File: src/rtl/c2c_mem_arbiter.sv
`default_nettype none
// -----------------------------------------------------------------------------
// c2c_mem_arbiter: round-robin share of one c2c memory port among instr read,
// data read and data write masters, with a hung-transaction watchdog. Rev 1.0
// -----------------------------------------------------------------------------
module c2c_mem_arbiter #(
  parameter int XLEN    = 32,
  parameter int TIMEOUT = 64
) (
  input  logic              clk,
  input  logic              reset_n,
  input  logic              instr_re,
  input  logic [XLEN/8-1:0] instr_sel,
  input  logic [XLEN-1:0]   instr_addr,
  output logic              instr_ack,
  output logic [31:0]       instr_data,
  input  logic              dr_re,
  input  logic [XLEN/8-1:0] dr_sel,
  input  logic [XLEN-1:0]   dr_addr,
  output logic              dr_ack,
  output logic [XLEN-1:0]   dr_data,
  input  logic              dw_we,
  input  logic [XLEN/8-1:0] dw_sel,
  input  logic [XLEN-1:0]   dw_addr,
  input  logic [XLEN-1:0]   dw_data,
  output logic              dw_ack,
  output logic              mem_re,
  output logic              mem_we,
  output logic [XLEN/8-1:0] mem_sel,
  output logic [XLEN-1:0]   mem_addr,
  output logic [XLEN-1:0]   mem_wdata,
  input  logic              mem_ack,
  input  logic [XLEN-1:0]   mem_rdata,
  output logic              bus_err
);

  localparam int            TW        = (TIMEOUT > 0) ? $clog2(TIMEOUT + 1) : 1;
  localparam logic [TW-1:0] ABORT_AT  = TW'((TIMEOUT > 0) ? TIMEOUT - 1 : 0);
  localparam logic [TW-1:0] TIMER_MAX = {TW{1'b1}};

  typedef enum logic [0:0] {IDLE = 1'b0, BUSY = 1'b1} state_t;

  state_t        state, state_nxt;
  logic [1:0]    gnt, last, pick;
  logic [2:0]    req, rot;
  logic [TW-1:0] timer;
  logic          busy, abort, finish, start;

  function automatic logic [1:0] inc3(input logic [1:0] x);
    return (x == 2'd2) ? 2'd0 : x + 2'd1;
  endfunction

  assign req = {dw_we, dr_re, instr_re};

  // rot[0] is the requester right after 'last', rot[2] is 'last' itself
  always_comb begin
    rot = req;
    case (last)
      2'd0:    rot = {req[0], req[2], req[1]};
      2'd1:    rot = {req[1], req[0], req[2]};
      default: rot = req;
    endcase
  end

  assign pick   = rot[0] ? inc3(last) : (rot[1] ? inc3(inc3(last)) : last);
  assign busy   = (state == BUSY);
  assign abort  = (TIMEOUT > 0) && busy && !mem_ack && (timer == ABORT_AT);
  assign finish = busy && (mem_ack || abort);
  assign start  = !busy && (req != 3'b000);

  always_ff @(posedge clk or negedge reset_n) begin
    if (!reset_n) state <= IDLE;
    else          state <= state_nxt;
  end

  always_comb begin
    state_nxt = state;
    case (state)
      IDLE:    if (start)  state_nxt = BUSY;
      BUSY:    if (finish) state_nxt = IDLE;
      default: state_nxt = IDLE;
    endcase
  end

  always_ff @(posedge clk or negedge reset_n) begin
    if (!reset_n) begin
      gnt       <= 2'd0;
      last      <= 2'd2;
      mem_re    <= 1'b0;
      mem_we    <= 1'b0;
      mem_sel   <= '0;
      mem_addr  <= '0;
      mem_wdata <= '0;
      timer     <= '0;
    end else if (start) begin
      gnt    <= pick;
      last   <= pick;
      timer  <= '0;
      mem_re <= (pick != 2'd2);
      mem_we <= (pick == 2'd2);
      case (pick)
        2'd0: begin
          mem_sel   <= instr_sel;
          mem_addr  <= instr_addr;
          mem_wdata <= '0;
        end
        2'd1: begin
          mem_sel   <= dr_sel;
          mem_addr  <= dr_addr;
          mem_wdata <= '0;
        end
        default: begin
          mem_sel   <= dw_sel;
          mem_addr  <= dw_addr;
          mem_wdata <= dw_data;
        end
      endcase
    end else if (finish) begin
      mem_re <= 1'b0;
      mem_we <= 1'b0;
    end else if (busy && (timer != TIMER_MAX)) begin
      timer <= timer + TW'(1);
    end
  end

  // Responses route straight through to the granted master; an abort zeroes data
  assign instr_ack  = finish && (gnt == 2'd0);
  assign dr_ack     = finish && (gnt == 2'd1);
  assign dw_ack     = finish && (gnt == 2'd2);
  assign instr_data = (busy && !abort && gnt == 2'd0) ? mem_rdata[31:0] : 32'd0;
  assign dr_data    = (busy && !abort && gnt == 2'd1) ? mem_rdata : '0;
  assign bus_err    = abort;

endmodule
`default_nettype wire

File: config.mk
export PLATFORM = ihp-sg13g2
export DESIGN_NAME = c2c_mem_arbiter
export DESIGN_NICKNAME = d
export VERILOG_FILES = /design/src/rtl/c2c_mem_arbiter.sv
export SDC_FILE = /design/constraint.sdc
export NUM_CORES = 1
export LEC_CHECK = 0
export ABC_AREA = 1
export ABC_CLOCK_PERIOD_IN_PS = 1200
export BUFFER_PORTS_ARGS = -buffer_cell sg13g2_buf_2
export CAP_MARGIN = 40
export CORE_MARGIN = 17
export CORE_UTILIZATION = 37
export CTS_CLUSTER_SIZE = 8
export DETAILED_ROUTE_END_ITERATION = 6
export MAX_ROUTING_LAYER = Metal4
export PLACE_DENSITY_LB_ADDON = 0.2
export SETUP_SLACK_MARGIN = 0.1
export SKIP_LAST_GASP = 1
export SLEW_MARGIN = 25
export SYNTH_ARGS = -nofsm -noshare
export SYNTH_HDL_FRONTEND = slang
export SYNTH_SLANG_ARGS = --single-unit
export TNS_END_PERCENT = 5
File: constraint.sdc
create_clock -name clk -period 1.2 [get_ports clk]
set_input_delay 0.12 -clock clk [delete_from_list [all_inputs] [get_ports clk]]
set_output_delay 0.12 -clock clk [all_outputs]
set_load 0.1 [all_outputs]
==> out/results.tsv, run 1 <==
stage	metric	value	unit
place	post-placement cell count	1014	
drt	routed length per placed instance	26.9	µm
logic_synthesis	share of the yosys chip area belonging to registers	43.8	%
sta	setup slack after layout	-274	ps
logic_synthesis	average instance area after synthesis	14.0	µm²
critical_path	Crit Reg-Reg Endpoint	mem_addr[31]	
place	count of input and output buffers	315	
logic_synthesis	total nets after synthesis	823	
floorplan	placeable core region	23600	µm²
floorplan	I/O pin cnt	316	
logic_synthesis	Synth Register Bits	81	
run_status	violations in the final reports	max-fanout violations, negative setup slack	
place	placer congestion estimate	0.775	
sta	Least-Margin Pin Slew	233	ps
sta	highest attainable clock frequency	678	MHz
critical_path	Critical Path Source	timer[3]	
finish	commonest non-fill, non-tap cells in the layout	buf_2 (266), nand2_1 (115), nor2_1 (103)	
critical_path	Reg2Reg Setup Slack	0	ps
finish	layout overhead on the synthesized area	75.7	%
critical_path	critical path peak fanout	8	
grt	vias in the first global route	5544	
grt	wire length of the first global-routing pass	41600	µm
sta	max-fanout violation count	1	
power_and_ir_drop	P_leak	672	nW
clock_network	buffer levels on the longest clock path	2	
power_and_ir_drop	overall power after layout	21.1	mW
critical_path	critical path class	flip-flop to output pin	
critical_path	data required time of the critical path	1080	ps
sta	setup repair after global routing missed its margin	yes	
drt	total wire length	29200	µm
sta	final count of negative-setup-slack endpoints	69	
drt	vias after detailed routing	5392	
sta	final count of pins violating max slew	0	
grt	global-route usage over all layers	14.4	%
floorplan	count of standard-cell rows	40	
critical_path	critical path startpoint category	flip-flop	
floorplan	tapcells inserted	0	
finish	diodes inserted	0	
clock_network	CTS H-tree lvls	4	
drt	Metal2 WL	15700	µm
finish	design area	15900	µm²
finish	Final Core Density	67.4	%
clock_network	TritonCTS Buffers	17	
logic_synthesis	area of the mapped netlist	9050	µm²
place	placed standard-cell area	14200	µm²
sta	count of endpoints failing hold in the final timing report	0	
finish	leading cell type in the layout, fill and taps excluded	buf_2	
critical_path	Crit path arrival time	1350	ps
grt	pin count of the biggest net entering global routing	17	
floorplan	overall die width	190	µm
drt	Metal3 wire length	12900	µm
drt	initial drt markers	229	
sta	part of the cycle the worst path needs	123	%
sta	Post-Route Skew	15.8	ps
critical_path	count of cells along the worst register-to-register path	8	
run_status	outcome	complete, but fails checks	
clock_network	Clock transition at path regs	30	ps
logic_synthesis	Yosys warning count	1	
grt	antenna violations before repair	0	
grt	total gr overflow	0	
clock_network	Clock Latency Late Sink	300	ps
drt	Metal4 layer wire length in the routed design	717	µm
critical_path	Max stage delay cell, worst path	dfrbpq_2	
critical_path	element type at the critical path end	output pin	
finish	net count reported at finish	1251	
power_and_ir_drop	largest vdd supply drop	0.0290	V
sta	slew margin rel.	90.7	%
finish	share of post-route cells with drive strength above 1	42.8	%
floorplan	initial core utilization	38.4	%
floorplan	die area	36300	µm²
clock_network	Clock Root Buffer	buf_8	
run	max-cap violations	0	
min_path	launch instance of the worst min-delay path	dw_data[19]	
sta	worst hold-check slack	13.4	ps
floorplan	vertical die dimension	190	µm
min_path	hold endpoint	mem_wdata[19]	
clock_network	clock tree from TritonCTS	done	
place	detailed placement HPWL	24700	µm
critical_path	launch point of the worst reg-to-reg path	last[1]	
critical_path	largest stage delay on the critical path	190	ps
logic_synthesis	number of instances in the synthesized netlist	645	
min_path	Hold Path Depth	3	
critical_path	sequence of cells on the critical path	nand2_2 > nor2b_2 > nand4_1 > inv_2 > nand2_2 > buf_1 > nand3_1 > buf_8 > buf_16 > nor2_2 > buf_16	
drt	average vias per placed instance	4.97	
min_path	path category of the worst min-delay check	primary input to flip-flop	
sta	final critical delay including setup and external delays	1470	ps
drt	post-route ant nets	0	
logic_synthesis	library cells used by synthesis	26	
drt	total DRC errors in the routed layout	0	
clock_network	CTS sink cnt	81	
finish	Post-Layout Cell Count	1086	
drt	detailed-router iteration count before antenna repair	4	
power_and_ir_drop	Pwr Density	1320	nW/µm²
synthesized netlist by cell type, drive strengths merged:
| cell | count | area [µm²] |
|---|---|---|
| a21o | 2 | 25.4 |
| a21oi | 41 | 388 |
| buf | 39 | 782 |
| dfrbpq | 81 | 3970 |
| inv | 79 | 439 |
| nand2 | 123 | 922 |
| nand2b | 2 | 18.1 |
| nand3 | 25 | 227 |
| nand3b | 1 | 12.7 |
| nand4 | 1 | 10.9 |
| nor2 | 169 | 1450 |
| nor2b | 41 | 415 |
| nor3 | 2 | 18.1 |
| nor4 | 1 | 10.9 |
| o21ai | 35 | 318 |
| xnor2 | 3 | 43.5 |
worst max-delay path, delay by kind of cell (launching register included):
family / cells / cell delay [ps]
DFF: 1 / 190
and+or+nand+nor: 6 / 440
buffers and inverters: 5 / 420
flip-flops by register name, summed over array words and instances (netlist names):
register,cells
mem_sel,4
timer,7
mem_re,1
mem_we,1
mem_addr,32
mem_wdata,32
last,1
busy,1
gnt,2
cell type report:
type / count / area (µm²)
sequential: 81 / 3980
multi-input combinational: 446 / 3890
clock buffer: 17 / 749
timing repair buffer: 448 / 6760
clock inverter: 15 / 81.6
inverter: 79 / 439
fill: 1147 / 7690
through the flow:
step | setup WS (ps) | setup TNS (ps)
after CTS | -303 | -17370
after global routing | -391 | -28130
after floorplan | -152 | -685
after detailed placement | -15.8 | -84.0
after global placement | -5.29 | -18.6
final | -274 | -16780
kinds of logic after synthesis:
logic type	share of synthesized area (%)
flops	43.8
simple gates	34.1
xor+xnor	0.481
buf+inv	13.5
compound gates	8.08
worst max-delay path by stage:
stage,end,depth (start not counted)
after floorplan,dr_data[20],7
after global placement,instr_data[16],11
after detailed placement,instr_data[13],11
after CTS,instr_data[22],11
after global routing,instr_data[26],11
final,instr_data[1],11
per-layer routing:
layer,global-route usage [%],part of all wire (%)
Metal5,-,0
Metal4,0,2.5
Metal3,16.7,44
Metal2,25.9,54
what timing repair did:
| action | in CTS | in global routing |
|---|---|---|
| setup endpoints to repair | 126 | 138 |
| resized for setup | 13 | 12 |
| pin swaps | 2 | 3 |
| hold endpoints to repair | 29 | 0 |
| setup buffers | 6 | 5 |
| hold buffers | 29 | 0 |
power by group:
group / internal, mW / switching (mW) / total (mW)
logic: 4.20 / 8.34 / 12.5
registers: 5.22 / 0.369 / 5.59
clock network: 2.03 / 0.891 / 2.92
total: 11.5 / 9.60 / 21.1
(Power assumes the default switching activity.)
==> run 2, diff against run 1 <==
--- a/config.mk
+++ b/config.mk
@@ -6,7 +6,7 @@
 export NUM_CORES = 1
 export LEC_CHECK = 0
 export ABC_AREA = 1
-export ABC_CLOCK_PERIOD_IN_PS = 1200
+export ABC_CLOCK_PERIOD_IN_PS = 1300
 export BUFFER_PORTS_ARGS = -buffer_cell sg13g2_buf_2
 export CAP_MARGIN = 40
 export CORE_MARGIN = 17
==> constraint.sdc (replaced) <==
create_clock -name clk -period 1.3 [get_ports clk]
set_input_delay 0.13 -clock clk [delete_from_list [all_inputs] [get_ports clk]]
set_output_delay 0.13 -clock clk [all_outputs]
set_load 0.1 [all_outputs]
==> run 2 against run 1 <==
The flow still finishes with violations (max-fanout violations, negative setup slack); combinational power shrank 7%; wire length shrank 2.9%; final area shrank 0.95%; die area is the same; clock power shrank 7%; flip-flop and latch count is the same; non-clock buffer count shrank 10.
==> out/results.tsv, run 2 (synthesized netlist as in run 1, its figures left out) <==
stage	metric	value	unit	change
power_and_ir_drop	Clock power frac	14.1	%	was 13.9%
min_path	Hold Path Depth	3		unchanged
sta	slew margin rel.	90.6	%	was 90.7%
sta	setup slack after layout	-170	ps	was -274 ps
grt	layer carrying the most global-route usage	Metal2		unchanged
min_path	path category of the worst min-delay check	primary input to flip-flop		unchanged
clock_network	Clock transition at path regs	30	ps	about the same
finish	leading cell type in the layout, fill and taps excluded	buf_2		unchanged
place	placer congestion estimate	0.782		was 0.775
drt	total wire length	28400	µm	was 29,200 µm
sta	worst hold-check slack	11.9	ps	was 13.4 ps
grt	total gr overflow	0		unchanged
finish	commonest non-fill, non-tap cells in the layout	buf_2 (260), nand2_1 (115), nor2_1 (105)		was buf_2 (266), nand2_1 (115), nor2_1 (103)
power_and_ir_drop	largest vdd supply drop	0.0163	V	was 0.0290 V
drt	initial drt markers	214		was 229
critical_path	Reg2Reg Setup Slack	40	ps	was 0 ps
finish	diodes inserted	0		unchanged
grt	global-route usage over all layers	14.3	%	was 14.4%
sta	final count of pins violating max slew	0		unchanged
clock_network	CTS H-tree lvls	4		unchanged
drt	total DRC errors in the routed layout	0		unchanged
finish	share of post-route cells with drive strength above 1	42.3	%	was 42.8%
clock_network	Clock Root Buffer	buf_8		unchanged
floorplan	placeable core region	23600	µm²	unchanged
place	DP Worst Slack	-110	ps	was -15.8 ps
floorplan	tapcells inserted	0		unchanged
grt	pin count of the biggest net entering global routing	17		unchanged
critical_path	sequence of cells on the critical path	nand2_2 > nor2b_2 > nand4_1 > inv_2 > nand2_2 > buf_1 > nand3_1 > buf_8 > buf_16 > nor2_1 > buf_16		was nand2_2 > nor2b_2 > nand4_1 > inv_2 > nand2_2 > buf_1 > nand3_1 > buf_8 > buf_16 > nor2_2 > buf_16
critical_path	element type at the critical path end	output pin		unchanged
sta	final count of negative-setup-slack endpoints	68		was 69
place	detailed placement HPWL	23800	µm	was 24,700 µm
clock_network	clock tree from TritonCTS	done		unchanged
sta	highest attainable clock frequency	680	MHz	
critical_path	critical path peak fanout	7		was 8
finish	layout overhead on the synthesized area	74.0	%	was 75.7%
power_and_ir_drop	net switching power figure	8.88	mW	was 9.60 mW
clock_network	buffer levels on the longest clock path	2		unchanged
finish	count of filler cells inserted in the layout	1189		was 1,147
drt	post-route ant nets	0		unchanged
place	count of input and output buffers	315		unchanged
floorplan	I/O pin cnt	316		unchanged
drt	routed length per placed instance	26.4	µm	was 26.9 µm
clock_network	CTS sink cnt	81		unchanged
critical_path	launch point of the worst reg-to-reg path	gnt[0]		was last[1]
sta	count of endpoints failing hold in the final timing report	0		unchanged
clock_network	TritonCTS Buffers	17		unchanged
critical_path	Critical Path Source	timer[2]		was timer[3]
sta	max-fanout violation count	1		unchanged
drt	vias after detailed routing	5303		was 5,392
power_and_ir_drop	internal power	10.6	mW	was 11.5 mW
finish	net count reported at finish	1241		was 1,251
sta	Least-Margin Pin Slew	235	ps	was 233 ps
critical_path	largest stage delay on the critical path	180	ps	was 190 ps
floorplan	initial core utilization	38.4	%	unchanged
sta	part of the cycle the worst path needs	113	%	
critical_path	Max stage delay cell, worst path	dfrbpq_2		unchanged
power_and_ir_drop	Logic pwr share	59.5	%	was 59.6%
grt	vias in the first global route	5782		was 5,544
clock_network	Clock Latency Late Sink	290	ps	was 300 ps
power_and_ir_drop	Pwr Density	1230	nW/µm²	was 1320 nW/µm²
critical_path	critical path startpoint category	flip-flop		unchanged
power_and_ir_drop	part of the power in registers	26.5	%	was 26.6%
run	max-cap violations	0		unchanged
critical_path	data required time of the critical path	1170	ps	was 1080 ps
drt	detailed-router iteration count before antenna repair	4		unchanged
floorplan	die area	36300	µm²	unchanged
grt	GRT Metal2 Usage	26.0	%	was 25.9%
finish	total area of multi-input combinational cells	3880	µm²	was 3890 µm²
finish	Post-Layout Cell Count	1076		was 1,086
finish	FF+latch area	3970	µm²	was 3980 µm²
critical_path	critical path class	flip-flop to output pin		unchanged
grt	Metal3 track utilization from global routing	16.3	%	was 16.7%
grt	antenna violations before repair	0		unchanged
floorplan	overall die width	190	µm	unchanged
floorplan	vertical die dimension	190	µm	unchanged
floorplan	count of standard-cell rows	40		unchanged
critical_path	Crit path arrival time	1340	ps	was 1350 ps
finish	leading registers by flop count	mem_addr: 32 flops, mem_wdata: 32 flops, timer: 7 flops		unchanged
run_status	outcome	complete, but fails checks		unchanged
sta	final critical delay including setup and external delays	1470	ps	
run_status	violations in the final reports	max-fanout violations, negative setup slack		unchanged
grt	GR Util Metal4	0	%	unchanged
sta	setup repair after global routing missed its margin	yes		unchanged
power_and_ir_drop	P_leak	672	nW	about the same
grt	wire length of the first global-routing pass	41900	µm	was 41,600 µm
sta	Post-Route Skew	5.86	ps	was 15.8 ps
critical_path	count of cells along the worst register-to-register path	9		was 8
drt	average vias per placed instance	4.93		was 4.97
power_and_ir_drop	net switching share of the total power	45.7	%	was 45.6%
place	post-placement cell count	1018		was 1,014
min_path	launch instance of the worst min-delay path	dw_data[12]		was dw_data[19]
[run 2: changes by cell type in the layout (fill, tap and decap cells not counted), sizes merged]
cell	delta
buf	+4
dlygate4sd3	-14
[run 2: power groups by stage]
stage	Sequential, mW	Combinational, mW	Clock, mW
after floorplan	8.43	4.41	0
after global placement	5.15	11.2	0
after detailed placement	5.18	11.3	0
after CTS	5.15	11.6	2.78
after global routing	5.24	12.1	2.89
final	5.15	11.6	2.73
[run 2: layout make-up]
type                            instances  share of cell area [%]
Clock inverter                         15                   0.518
Clock buffer                           17                    4.76
Sequential cell                        81                    25.2
Inverter                               79                    2.79
Timing Repair Buffer                  438                    42.1
Multi-Input combinational cell        446                    24.6
[run 2: worst max-delay path, delay by kind of cell (launching register included)]
kind | cells | cell delay, ps
flip-flops | 1 | 180
AND/OR/NAND/NOR | 6 | 420
buffers and inverters | 5 | 460
[run 2: metal layers]
metal / routed length, µm / part of all wire, %
Metal2: 15800 / 56
Metal3: 12200 / 43
Metal4: 338 / 1.2
Metal5: 0 / 0
[run 2: final timing paths]
kind / endpoint
worst max-delay path: dr_data[8]
worst min-delay path: mem_wdata[12]
worst max register to register: mem_addr[20]
worst min register to register: mem_wdata[4]
max in group asynchronous: mem_wdata[31]
min in group asynchronous: mem_addr[19]
[run 2: what timing repair did]
action | 4_1_cts | 5_1_grt
hold buffers | 15 | 0
resized for setup | 14 | 4
hold endpoints to repair | 15 | 0
pin swaps | 3 | 1
endpoints found under the setup margin | 97 | 136
setup buffers | 9 | 2
[run 2: stage by stage]
step / utilization [%] / instance area [µm²] / TNS (ps) / total power [mW]
4_1_cts: 66.6 / 15700 / -10540 / 19.5
5_1_grt: 66.8 / 15700 / -20610 / 20.2
2_1_floorplan: - / 9060 / -463 / 12.8
3_3_place_gp: 61.0 / 14400 / -817 / 16.3
6_report: 66.8 / 15700 / -9790 / 19.4
3_5_place_dp: 61.0 / 14400 / -1330 / 16.4
==> run 3, diff against run 2 <==
--- a/config.mk
+++ b/config.mk
@@ -6,7 +6,7 @@
 export NUM_CORES = 1
 export LEC_CHECK = 0
 export ABC_AREA = 1
-export ABC_CLOCK_PERIOD_IN_PS = 1300
+export ABC_CLOCK_PERIOD_IN_PS = 1350
 export BUFFER_PORTS_ARGS = -buffer_cell sg13g2_buf_2
 export CAP_MARGIN = 40
 export CORE_MARGIN = 17
==> constraint.sdc (replaced) <==
create_clock -name clk -period 1.35 [get_ports clk]
set_input_delay 0.135 -clock clk [delete_from_list [all_inputs] [get_ports clk]]
set_output_delay 0.135 -clock clk [all_outputs]
set_load 0.1 [all_outputs]
==> run 3 against run 2 <==
The flow still finishes with violations (max-fanout violations, negative setup slack); via count increased by 0.36%; sequential share of layout area is 0.11 points higher; sequential power shrank 3%; worst setup slack gained 23 ps; core utilization decreased by 0.18 points; cell count up 0.37%; flip-flop and latch count is the same; non-clock buffer count grew 4; critical endpoint is now timer[1].
==> out/results.tsv, run 3 (synthesized netlist as in run 1, its figures left out) <==
stage	metric	value	unit	change
critical_path	count of cells along the worst register-to-register path	17		was 9
place	count of input and output buffers	315		unchanged
critical_path	critical path peak fanout	5		was 7
sta	setup repair after global routing missed its margin	yes		unchanged
grt	global-route usage over all layers	14.0	%	was 14.3%
floorplan	tapcells inserted	0		unchanged
clock_network	CTS sink cnt	81		unchanged
floorplan	I/O pin cnt	316		unchanged
min_path	path category of the worst min-delay check	primary input to flip-flop		unchanged
clock_network	Clock Root Buffer	buf_8		unchanged
drt	Metal3 wire length	12300	µm	was 12,200 µm
grt	antenna violations before repair	0		unchanged
finish	share of post-route cells with drive strength above 1	42.5	%	was 42.3%
sta	max-fanout violation count	1		unchanged
grt	total gr overflow	0		unchanged
clock_network	TritonCTS Buffers	17		unchanged
drt	total DRC errors in the routed layout	0		unchanged
min_path	hold endpoint	mem_wdata[20]		was mem_wdata[12]
critical_path	launch point of the worst reg-to-reg path	timer[3]		was gnt[0]
place	detailed placement HPWL	23100	µm	was 23,800 µm
run_status	violations in the final reports	max-fanout violations, negative setup slack		unchanged
drt	initial drt markers	225		was 214
finish	Post-Layout Cell Count	1080		was 1,076
min_path	launch instance of the worst min-delay path	dw_data[20]		was dw_data[12]
sta	count of endpoints failing hold in the final timing report	0		unchanged
power_and_ir_drop	overall power after layout	18.4	mW	was 19.4 mW
power_and_ir_drop	P_leak	676	nW	was 672 nW
power_and_ir_drop	largest vdd supply drop	0.0143	V	was 0.0163 V
grt	vias in the first global route	5631		was 5,782
floorplan	placeable core region	23600	µm²	unchanged
drt	post-route ant nets	0		unchanged
finish	layout overhead on the synthesized area	73.5	%	was 74.0%
critical_path	Reg2Reg Setup Slack	-150	ps	was 40 ps
drt	total wire length	28100	µm	was 28,400 µm
finish	leading registers by flop count	mem_addr: 32 flops, mem_wdata: 32 flops, timer: 7 flops		unchanged
finish	commonest non-fill, non-tap cells in the layout	buf_2 (260), nand2_1 (115), nor2_1 (104)		was buf_2 (260), nand2_1 (115), nor2_1 (105)
drt	average vias per placed instance	4.93		about the same
finish	leading cell type in the layout, fill and taps excluded	buf_2		unchanged
sta	final count of pins violating max slew	0		unchanged
critical_path	critical path class	flip-flop to flip-flop		was flip-flop to output pin
finish	net count reported at finish	1245		was 1,241
critical_path	data required time of the critical path	1520	ps	was 1170 ps
floorplan	vertical die dimension	190	µm	unchanged
sta	part of the cycle the worst path needs	111	%	
floorplan	initial core utilization	38.4	%	unchanged
run_status	outcome	complete, but fails checks		unchanged
run	max-cap violations	0		unchanged
finish	Final Core Density	66.6	%	was 66.8%
clock_network	clock tree from TritonCTS	done		unchanged
sta	slew margin rel.	90.2	%	was 90.6%
drt	Metal2 WL	15600	µm	was 15,800 µm
sta	Post-Route Skew	12.9	ps	was 5.86 ps
floorplan	count of standard-cell rows	40		unchanged
place	placer congestion estimate	0.788		was 0.782
sta	highest attainable clock frequency	668	MHz	
drt	routed length per placed instance	26.0	µm	was 26.4 µm
clock_network	Clock transition at path regs	30	ps	about the same
drt	Metal4 layer wire length in the routed design	236	µm	was 338 µm
power_and_ir_drop	Pwr Density	1170	nW/µm²	was 1230 nW/µm²
place	post-placement cell count	1002		was 1,018
clock_network	CTS H-tree lvls	4		unchanged
floorplan	overall die width	190	µm	unchanged
critical_path	Crit path arrival time	1670	ps	was 1340 ps
grt	wire length of the first global-routing pass	40800	µm	was 41,900 µm
sta	Least-Margin Pin Slew	245	ps	was 235 ps
sta	setup slack after layout	-147	ps	was -170 ps
drt	detailed-router iteration count before antenna repair	4		unchanged
critical_path	Crit Reg-Reg Endpoint	timer[1]		was mem_addr[20]
sta	final critical delay including setup and external delays	1500	ps	
grt	pin count of the biggest net entering global routing	17		unchanged
finish	diodes inserted	0		unchanged
critical_path	element type at the critical path end	flip-flop		was output pin
clock_network	Clock Latency Late Sink	300	ps	was 290 ps
sta	final count of negative-setup-slack endpoints	71		was 68
critical_path	critical path startpoint category	flip-flop		unchanged
min_path	Hold Path Depth	3		unchanged
clock_network	buffer levels on the longest clock path	2		unchanged
floorplan	die area	36300	µm²	unchanged
drt	vias after detailed routing	5322		was 5,303
run 3: cell count changes in the layout (fill, tap and decap cells not counted), moves of 3 or more:
cell and change:
dfrbpq_1 -4, dfrbpq_2 +4, dlygate4sd3_1 +4, buf_1 +3, buf_16 -4
run 3: how the worst max path moves through the flow:
stage,start,to,slack [ps],cells after the start
after floorplan,timer[2],dr_ack,-50,6
after global placement,timer[0],dr_data[20],100,10
after detailed placement,timer[0],instr_data[31],60,10
after CTS,timer[3],dr_data[22],-140,10
after global routing,timer[3],timer[1],-240,17
final,timer[3],timer[1],-150,17
run 3: final cells by class:
class | count | area (µm²)
clock inverter | 15 | 81.6
multi-input combinational | 446 | 3900
fill | 1177 | 7880
clock buffer | 17 | 749
sequential | 81 | 3980
inverter | 79 | 439
timing repair buffer | 442 | 6560
run 3: through the flow:
stage          setup slack [ps]  hold WS, ps  TNS, ps  area, µm²
2_1_floorplan             -49.5          232     -193       9060
3_3_place_gp                102          281        0      14200
3_5_place_dp               64.8          283        0      14200
4_1_cts                    -138        0.405    -7810      15600
5_1_grt                    -244         2.00   -13470      15700
6_report                   -147         17.2    -6080      15700
run 3: repair_timing:
| action | in CTS | in global routing |
|---|---|---|
| endpoints found under the setup margin | 78 | 115 |
| hold endpoints to repair | 19 | 0 |
| pin swaps | 4 | 5 |
| setup buffers | 21 | 6 |
| hold buffers | 19 | 0 |
| resized for setup | 16 | 9 |
run 3: power breakdown:
| group | internal [mW] | switching [mW] | total (mW) |
|---|---|---|---|
| clock network | 1.80 | 0.815 | 2.62 |
| logic | 3.54 | 7.30 | 10.8 |
| registers | 4.65 | 0.331 | 4.98 |
| total | 9.99 | 8.44 | 18.4 |
run 3: critical path, stage by stage (launching register included):
cell      delay, ps
dfrbpq_2        190
nand2_2          60
buf_1            70
buf_1            60
buf_1            60
buf_1            70
buf_1            70
buf_1            70
buf_1            60
buf_1            60
buf_1            60
buf_1            70
nor4_2          170
nor2b_2          90
inv_2            70
nor2b_2          40
nor2_1           60
nor2_1           40
run 3: metal layers:
| metal | track usage, % | vias up | part of all wire (%) |
|---|---|---|---|
| Metal1 | - | 2888 | - |
| Metal2 | 25.2 | 2383 | 55 |
| Metal3 | 16.1 | 51 | 44 |
| Metal4 | 0 | 0 | 0.84 |
| Metal5 | - | - | 0 |
